File: src/rtl/mjpg_pkg.sv
// mjpg_pkg: constants and types shared by the MJPEG stream parser.
//   - JPEG marker codes (the byte that follows 0xFF)
//   - parser state enumeration
//   - segment length width
package mjpg_pkg;

  localparam int LEN_W = 16;

  localparam logic [7:0] MK_FF = 8'hFF;
  localparam logic [7:0] STUFF = 8'h00;
  localparam logic [7:0] TEM   = 8'h01;
  localparam logic [7:0] SOF0  = 8'hC0;
  localparam logic [7:0] RST0  = 8'hD0;
  localparam logic [7:0] RST1  = 8'hD1;
  localparam logic [7:0] RST2  = 8'hD2;
  localparam logic [7:0] RST3  = 8'hD3;
  localparam logic [7:0] RST4  = 8'hD4;
  localparam logic [7:0] RST5  = 8'hD5;
  localparam logic [7:0] RST6  = 8'hD6;
  localparam logic [7:0] RST7  = 8'hD7;
  localparam logic [7:0] SOI   = 8'hD8;
  localparam logic [7:0] EOI   = 8'hD9;
  localparam logic [7:0] SOS   = 8'hDA;

  typedef enum logic [2:0] {
    ST_HUNT,
    ST_MARK,
    ST_LEN_HI,
    ST_LEN_LO,
    ST_SEG,
    ST_SCAN,
    ST_SCAN_FF
  } state_t;

  // RST0..RST7 share the upper five bits 11010.
  function automatic logic is_rst_code(input logic [7:0] code);
    return code[7:3] == 5'b11010;
  endfunction

endpackage

File: src/rtl/mjpg_stream_parser.sv
// mjpg_stream_parser: receive side of the MJPEG byte stream.
// Hunts markers, skips header segments, captures frame height/width from the
// SOF segment and strips 0xFF00 stuffing from the entropy-coded scan data.
//
// Ports
//   clk, rst        clock, asynchronous active-high reset
//   jvalid, jpeg    input byte stream (no backpressure)
//   svalid, sdata   destuffed scan byte
//   sof, eoi        SOI / EOI pulses
//   scan_start      SOS segment finished, scan data follows
//   scan_end        marker terminated scan data
//   rstm            restart marker inside a scan
//   height, width   last captured SOF dimensions (truncated to DIM_W)
//   dim_valid       both dimensions captured since the last SOI
//   err             sticky protocol error, cleared by SOI
//
// All outputs are registered: a byte accepted in cycle N shows its effect in
// cycle N+1.
//
// state      | meaning
// -----------+-------------------------------------------------------
// ST_HUNT    | outside any segment, looking for 0xFF
// ST_MARK    | previous byte was 0xFF, next byte is a marker code
// ST_LEN_HI  | expecting segment length high byte
// ST_LEN_LO  | expecting segment length low byte
// ST_SEG     | consuming segment payload
// ST_SCAN    | entropy-coded data, bytes pass through
// ST_SCAN_FF | scan data saw 0xFF, next byte decides stuffing/marker
module mjpg_stream_parser
  import mjpg_pkg::*;
#(
  parameter int         DIM_W    = 12,
  parameter logic [7:0] SOF_CODE = 8'hC0
) (
  input  logic             clk,
  input  logic             rst,
  input  logic             jvalid,
  input  logic [7:0]       jpeg,
  output logic             svalid,
  output logic [7:0]       sdata,
  output logic             sof,
  output logic             eoi,
  output logic             scan_start,
  output logic             scan_end,
  output logic             rstm,
  output logic [DIM_W-1:0] height,
  output logic [DIM_W-1:0] width,
  output logic             dim_valid,
  output logic             err
);

  state_t             state_q, state_d;
  logic [7:0]         code_q, code_d;
  logic [7:0]         len_hi_q, len_hi_d;
  logic [7:0]         dim_hi_q, dim_hi_d;
  logic [LEN_W-1:0]   remain_q, remain_d;
  logic [2:0]         idx_q, idx_d;

  logic               svalid_d, sof_d, eoi_d, scan_start_d, scan_end_d, rstm_d;
  logic [7:0]         sdata_d;
  logic [DIM_W-1:0]   height_d, width_d;
  logic               dim_valid_d, err_d;

  logic [LEN_W-1:0]   seg_len;
  logic [15:0]        dim_full;
  logic               dim_over;
  logic               mark_byte;
  logic               seg_done;

  always_ff @(posedge clk or posedge rst) begin
    if (rst) begin
      state_q    <= ST_HUNT;
      code_q     <= '0;
      len_hi_q   <= '0;
      dim_hi_q   <= '0;
      remain_q   <= '0;
      idx_q      <= '0;
      svalid     <= 1'b0;
      sdata      <= '0;
      sof        <= 1'b0;
      eoi        <= 1'b0;
      scan_start <= 1'b0;
      scan_end   <= 1'b0;
      rstm       <= 1'b0;
      height     <= '0;
      width      <= '0;
      dim_valid  <= 1'b0;
      err        <= 1'b0;
    end else begin
      state_q    <= state_d;
      code_q     <= code_d;
      len_hi_q   <= len_hi_d;
      dim_hi_q   <= dim_hi_d;
      remain_q   <= remain_d;
      idx_q      <= idx_d;
      svalid     <= svalid_d;
      sdata      <= sdata_d;
      sof        <= sof_d;
      eoi        <= eoi_d;
      scan_start <= scan_start_d;
      scan_end   <= scan_end_d;
      rstm       <= rstm_d;
      height     <= height_d;
      width      <= width_d;
      dim_valid  <= dim_valid_d;
      err        <= err_d;
    end
  end

  always_comb begin
    state_d      = state_q;
    code_d       = code_q;
    len_hi_d     = len_hi_q;
    dim_hi_d     = dim_hi_q;
    remain_d     = remain_q;
    idx_d        = idx_q;
    svalid_d     = 1'b0;
    sdata_d      = sdata;
    sof_d        = 1'b0;
    eoi_d        = 1'b0;
    scan_start_d = 1'b0;
    scan_end_d   = 1'b0;
    rstm_d       = 1'b0;
    height_d     = height;
    width_d      = width;
    dim_valid_d  = dim_valid;
    err_d        = err;
    mark_byte    = 1'b0;
    seg_done     = 1'b0;
    seg_len      = {len_hi_q, jpeg};
    dim_full     = {dim_hi_q, jpeg};
    dim_over     = (32'(dim_full) >> DIM_W) != 32'd0;

    if (jvalid) begin
      unique case (state_q)
        ST_HUNT: begin
          if (jpeg == MK_FF) state_d = ST_MARK;
        end
        ST_MARK: begin
          // Further 0xFF bytes are fill; stay until a real code arrives.
          if (jpeg != MK_FF) mark_byte = 1'b1;
        end
        ST_LEN_HI: begin
          len_hi_d = jpeg;
          state_d  = ST_LEN_LO;
        end
        ST_LEN_LO: begin
          idx_d = '0;
          if (seg_len < LEN_W'(2)) begin
            err_d   = 1'b1;
            state_d = ST_HUNT;
          end else begin
            // A SOF shorter than 7 cannot carry both dimensions.
            if (code_q == SOF_CODE && seg_len < LEN_W'(7)) err_d = 1'b1;
            remain_d = seg_len - LEN_W'(2);
            if (seg_len == LEN_W'(2)) seg_done = 1'b1;
            else                      state_d  = ST_SEG;
          end
        end
        ST_SEG: begin
          remain_d = remain_q - LEN_W'(1);
          // Payload index saturates once past the dimension fields.
          if (idx_q != 3'd5) idx_d = idx_q + 3'd1;
          if (code_q == SOF_CODE) begin
            case (idx_q)
              3'd1, 3'd3: dim_hi_d = jpeg;
              3'd2: begin
                height_d = dim_full[DIM_W-1:0];
                if (dim_over) err_d = 1'b1;
              end
              3'd4: begin
                width_d     = dim_full[DIM_W-1:0];
                dim_valid_d = 1'b1;
                if (dim_over) err_d = 1'b1;
              end
              default: ;
            endcase
          end
          if (remain_q == LEN_W'(1)) seg_done = 1'b1;
        end
        ST_SCAN: begin
          if (jpeg == MK_FF) begin
            state_d = ST_SCAN_FF;
          end else begin
            svalid_d = 1'b1;
            sdata_d  = jpeg;
          end
        end
        ST_SCAN_FF: begin
          if (jpeg == STUFF) begin
            svalid_d = 1'b1;
            sdata_d  = MK_FF;
            state_d  = ST_SCAN;
          end else if (is_rst_code(jpeg)) begin
            rstm_d  = 1'b1;
            state_d = ST_SCAN;
          end else if (jpeg != MK_FF) begin
            // Any other marker ends the scan and is then parsed as a header marker.
            scan_end_d = 1'b1;
            mark_byte  = 1'b1;
          end
        end
        default: state_d = ST_HUNT;
      endcase

      if (mark_byte) begin
        state_d = ST_HUNT;
        if (jpeg == SOI) begin
          sof_d       = 1'b1;
          err_d       = 1'b0;
          dim_valid_d = 1'b0;
        end else if (jpeg == EOI) begin
          eoi_d = 1'b1;
        end else if (jpeg == STUFF) begin
          err_d = 1'b1;
        end else if (!(is_rst_code(jpeg) || jpeg == TEM)) begin
          code_d  = jpeg;
          state_d = ST_LEN_HI;
        end
      end

      if (seg_done) begin
        if (code_q == SOS) begin
          scan_start_d = 1'b1;
          state_d      = ST_SCAN;
        end else begin
          state_d = ST_HUNT;
        end
      end
    end
  end

endmodule

File: config.mk
export PLATFORM = ihp-sg13g2
export DESIGN_NAME = mjpg_stream_parser
export DESIGN_NICKNAME = d
export VERILOG_FILES = /design/src/rtl/mjpg_pkg.sv /design/src/rtl/mjpg_stream_parser.sv
export SDC_FILE = /design/constraint.sdc
export NUM_CORES = 1
export LEC_CHECK = 0
export BUFFER_PORTS_ARGS = -buffer_cell sg13g2_buf_4
export CORE_ASPECT_RATIO = 0.75
export CORE_UTILIZATION = 40
export DETAILED_ROUTE_END_ITERATION = 12
export GPL_ROUTABILITY_DRIVEN = 0
export PLACE_DENSITY_LB_ADDON = 0.08
export SETUP_SLACK_MARGIN = 0.2
export SYNTH_ARGS = -nofsm -noshare
export SYNTH_HDL_FRONTEND = slang
export SYNTH_SLANG_ARGS = --single-unit
File: constraint.sdc
create_clock -name clk -period 2.7 [get_ports clk]
set_input_delay 0.54 -clock clk [delete_from_list [all_inputs] [get_ports clk]]
set_output_delay 0.54 -clock clk [all_outputs]
set_load 0.05 [all_outputs]
=== After elaboration in Yosys (flattened, before gate mapping) ===
Cells that the tools add are included.

* Bits in latches: 0
* Bits in writable memories: 0
* Memories kept: 0
* Input bits: 11
* Flip-flop bits (word level): 86
* Bits in read-only memories: 0
* Logic and storage cells: 141

* Reductions and logical operators: 19
* Add/subtract/negate cells: 3
* Shifts and indexed selects: 0
* Divide/modulo/power cells: 0
* Order comparisons: 2
* Eq/ne operators: 30
* Muxes and demuxes: 66
* Bitwise gates (word level): 4
* $mul: 0

{| class="wikitable"
|+ Operator list
! kind !! count
|-
| $mux W1 || 41
|-
| $eq A8 B8 Y1 const B || 5
|-
| $pmux W16 S2 || 1
|-
| $reduce_bool A32 Y1 || 1
|-
| $mux W3 || 10
|-
| $pmux W3 S6 || 1
|-
| $eq A16 B1 Y1 const B || 1
|-
| $eq A16 B2 Y1 const B || 1
|-
| $lt A16 B2 Y1 const B || 1
|-
| $lt A16 B3 Y1 const B || 1
|-
| $mux W16 || 1
|-
| $mux W8 || 2
|-
| $pmux W8 S2 || 1
|-
| $reduce_and A4 Y1 || 4
|-
| $sub A16 B1 Y16 const B || 1
|-
| $sub A16 B2 Y16 const B || 1
|-
| $eq A3 B2 Y1 const B || 4
|-
| $eq A3 B3 Y1 const B || 4
|-
| $reduce_and A6 Y1 || 2
|-
| $eq A8 B1 Y1 const B || 1
|-
| $logic_not A8 Y1 || 1
|-
| $mux W2 || 4
|-
| $ne A2 B2 Y1 const B || 4
|-
| $ne A8 B8 Y1 const B || 1
|-
| other kinds (19) || 30
|}

=== Logic depth before layout (Yosys ltp) ===
* Depth after elaboration: 9
* Gate-level depth with buffers: 9
* Depth with buffers taken out: 6

=== Worst setup path before layout ===
No wires, ideal clock.

* Path kind: input -> register
* Start: input port jpeg[3]
* End: register state_q[2]
* Required time: 2.581 ns
* Data arrival time: 1.603 ns
* Setup time: 0.119 ns
* Setup slack: 0.978 ns
* Stages: 7
* Path through: buf_2 or4_1 nor4_1 a22oi_1 a221oi_1 or2_1 and3_1

* Longest elaborated chain between the ends: 8

{| class="wikitable"
|+ Ends and longest elaborated chain
! element !! RTL line !! source
|-
| start, declared || mjpg_stream_parser.sv:38 || <nowiki>input logic [7:0] jpeg,</nowiki>
|-
| parallel branches: the longest is 8 deep, another holds $lt A16 B2 Y1 || n/a ||
|-
| end signal, assigned || mjpg_stream_parser.sv:90 || <nowiki>state_q <= state_d;</nowiki>
|-
| end, declared || mjpg_stream_parser.sv:52 || <nowiki>state_t state_q, state_d;</nowiki>
|}

Several ways; the timed one is not identified. The select of a mux whose other input is x is not followed.
A chain may end at the register's enable or synchronous reset.

=== Worst setup path in the final report ===
* Start: input port jpeg[3]
* End: register remain_q[4]

* Longest elaborated chain between the ends: 3

{| class="wikitable"
|+ Ends and longest elaborated chain
! element !! RTL line !! source
|-
| $sub A16 B2 Y16 / $lt A16 B2 Y1 (equally long branches) || mjpg_stream_parser.sv:155, mjpg_stream_parser.sv:149 ||
|-
| $mux W16 / $ne A2 B2 Y1 (equally long branches) || n/a ||
|-
| $pmux W16 S2 / $reduce_and A3 Y1 (equally long branches) || n/a ||
|-
| end signal, assigned || mjpg_stream_parser.sv:94 || <nowiki>remain_q <= remain_d;</nowiki>
|-
| end, declared || mjpg_stream_parser.sv:56 || <nowiki>logic [LEN_W-1:0] remain_q, remain_d;</nowiki>
|}

Several ways; a longest one is shown, not always the timed one. The select of a mux whose other input is x is not followed.

==> results.py <==
metrics = {
    "synth": {
        "syn_inst": 455,
        "synth_nets": 466,
        "synth.cell_area_um2": 7900,
        "synth.ff_latch_count": 86,
        "yosysWarnings": 1,
        "synth_cell_types": 32,
        "ys.flop_type": "dfrbpq_1",
        "ys_seq_area_share_pct": 53.3,
        "avgSynthCellArea_um2": 17.4,
    },
    "floorplan": {
        "start_util_pct": 41.7,
        "fp.coreArea_um2": 19000,
        "dieArea_um2": 30900,
        "die_w_um": 197,
        "rows": 31,
        "die_y_um": 157,
        "io_pins": 51,
        "taps": 0,
    },
    "timing": {
        "worst_pin_slew_ns": 0.569,
        "slew_violations": 0,
        "fmax_mhz": 550,
        "setup-violations-final": 0,
        "setup_ws_ns": 0.881,
        "rsz0062_at_grt": "no",
        "fanout_violations": 1,
        "hold_viol_final": 0,
        "setup_tns_ns": 0,
        "period_minus_slack_ns": 1.82,
        "clock_skew_ns": 0.00354,
        "fin_crit_sh_pct": 67.4,
        "slew_headroom_pct": 77.3,
        "fin_hold_ws_ns": 0.281,
    },
    "setup_path": {
        "rrSetupSlack_ns": 0.89,
        "cp_max_fo": 8,
        "cp.required_ns": 2.88,
        "path_cells": "buf_4, or4_1, nor3_2, a21oi_2, o21ai_1, buf_1, nor3_1, a21o_1",
        "crit_path_max_incr_delay_ns": 0.34,
        "slowest_stage": "o21ai_1",
        "cp.arrival_ns": 2.00,
        "cp-end-kind": "flip-flop",
        "critPathKind": "input pin to flip-flop",
        "cp-start-kind": "input pin",
    },
    "outcome": {
        "status": "finished, violations left",
        "violations": "fanout limit",
    },
    "clock_network": {
        "clock_sinks": 86,
        "clock_latency_ns": 0.30,
        "cts_buffers": 17,
        "cts_tree": "built",
        "cts.path.max_buffers": 2,
        "post_cts_resized": 0,
        "h-tree-depth": 4,
        "cts_setup_buffers": 0,
        "cts_root_buf": "buf_8",
        "path_clk_slew_ns": 0.03,
        "holdBufCountCts": 0,
    },
    "place": {
        "io_buffer_count": 50,
        "dp_slack_ns": 0.588,
        "dp_hpwl_mm": 12.5,
    },
    "routing": {
        "vias": 3470,
        "ant_nets": 0,
        "drt_iter0_markers": 142,
        "wl_mm": 16.0,
        "route.detailed.drc": 0,
        "wire_per_inst_um": 29.6,
        "firstDrtPassIters": 4,
        "viasPerCell": 6.43,
    },
    "global_route": {
        "use_metal4_pct": 0,
        "metal2_usage_pct": 16.2,
        "grt_busiest_layer": "Metal2",
        "grtUsageTotal_pct": 7.27,
        "grt_pass1_vias": 3767,
        "grt_antenna_before_repair": 0,
        "grt_pass1_wl_mm": 25.0,
        "grt_max_degree": 17,
        "grt_use_metal3_pct": 13.1,
        "globalRouteOverflowTotal": 0,
    },
    "power_and_ir_drop": {
        "ir_drop_uv": 4840,
        "power_density_nw_per_um2": 493,
        "p_leak_nw": 656,
    },
    "worst_hold_path": {
        "hold_path_class": "flip-flop to flip-flop",
    },
    "layout": {
        "drive_above_1_share_pct": 13.5,
        "diodes": 0,
        "fillers": 1095,
        "nNetsFinal": 543,
        "seq_area_um2": 4210,
        "multi_input_area_um2": 3240,
        "areaGrowthSynthToFinish_pct": 19.2,
    },
    "job": {
        "max_cap_viol_count": 0,
    },
}
-- path summary, 6_finish.rpt --
path | cells past startpoint | to | startpoint
min in group asynchronous | 3 | height[10]$_DFFE_PP0P_ | rst
hold / removal | 2 | dim_hi_q[7]$_DFFE_PP0P_ | dim_hi_q[7]$_DFFE_PP0P_
setup / recovery | 8 | remain_q[4]$_DFFE_PP0P_ | jpeg[3]
setup reg to reg | 7 | state_q[2]$_DFFE_PP0P_ | state_q[1]$_DFFE_PP0P_
hold reg to reg | 2 | dim_hi_q[7]$_DFFE_PP0P_ | dim_hi_q[7]$_DFFE_PP0P_
max in group asynchronous | 5 | remain_q[0]$_DFFE_PP0P_ | rst
-- cells in the final DEF (no fill, tap or decap) --
| cell type | instances |
|---|---|
| or4_1 | 3 |
| nand4_1 | 7 |
| buf_8 | 1 |
| nor2_1 | 31 |
| a21oi_1 | 17 |
| nand3b_1 | 2 |
| nor4_1 | 12 |
| dfrbpq_1 | 86 |
| nand3_1 | 17 |
| inv_1 | 38 |
| or2_1 | 5 |
| and3_1 | 3 |
| xnor2_1 | 8 |
| o21ai_1 | 56 |
| nor2b_1 | 10 |
| nor2_2 | 1 |
| a22oi_1 | 13 |
| nor4_2 | 2 |
| a221oi_1 | 2 |
| nand2b_1 | 10 |
| and2_1 | 3 |
| nand2_1 | 41 |
| a21oi_2 | 1 |
| a21o_1 | 11 |
| and4_1 | 3 |
| nor3_2 | 2 |
| nor3_1 | 15 |
| mux2_1 | 33 |
| buf_1 | 39 |
| buf_16 | 16 |
| buf_4 | 50 |
| or3_1 | 2 |
-- routing by layer --
layer   share of wire, %  up-vias  routed length [um]
Metal1                 -     1817                   -
Metal2                48     1598                7640
Metal3                51       53                8110
Metal4               1.4        2                 222
Metal5             0.050        -                   8
-- worst max-delay path, delay by kind of cell --
kind / cells / cell delay (ns)
buf+inv: 2 / 0.34
simple gates: 3 / 0.51
compound gates: 3 / 0.60
-- power by group --
part | switching, mW | total, mW | internal, mW
clock | 0.405 | 1.30 | 0.897
sequential | 0.175 | 2.35 | 2.18
combinational | 0.601 | 0.988 | 0.387
total | 1.18 | 4.64 | 3.46
-- through the flow --
step / instance area, um^2 / util, % / instances / power [mW]
4_1_cts: 9420 / 49.7 / 540 / 4.65
5_1_grt: 9420 / 49.7 / 540 / 4.85
2_1_floorplan: 7900 / - / 455 / 3.07
3_3_place_gp: 8610 / 45.4 / 513 / 3.34
6_report: 9420 / 49.7 / 540 / 4.64
3_5_place_dp: 8610 / 45.4 / 513 / 3.34
-- synth_stat cells, types with 5 or more instances --
master / number / area, um^2
or2_1: 5 / 45.4
a21oi_1: 17 / 154
nor2b_1: 10 / 90.7
a22oi_1: 13 / 141
nand2b_1: 10 / 90.7
buf_1: 14 / 102
nand2_1: 41 / 298
inv_1: 28 / 152
nand3_1: 17 / 154
nor2_1: 31 / 225
nand4_1: 7 / 76.2
dfrbpq_1: 86 / 4210
mux2_1: 33 / 599
xnor2_1: 8 / 116
nor3_1: 15 / 136
a21o_1: 11 / 140
o21ai_1: 56 / 508
nor4_1: 12 / 131
buf_2: 13 / 118
-- registers in the layout, indices dropped and copies added (netlist names) --
signal      flops
eoi             1
scan_start      1
state_q         3
len_hi_q        8
width          12
sof             1
svalid          1
err             1
height         12
dim_hi_q        8
scan_end        1
sdata           8
code_q          8
remain_q       16
dim_valid       1
idx_q           3
rstm            1
-- cell type report --
| class | instances | share of cell area (%) |
|---|---|---|
| inverter | 28 | 1.62 |
| sequential | 86 | 44.7 |
| multi-input combinational | 310 | 34.4 |
| timing repair buffer | 89 | 10.7 |
| clock inverter | 10 | 0.578 |
| clock buffer | 17 | 7.96 |
-- cell families after synthesis --
group,synth area share [%]
simple gates,19.5
buf+inv,5.67
flops,53.3
xor+xnor,1.47
mux,7.58
compound gates,12.5
No activity file was read; power rests on OpenSTA's default activity.
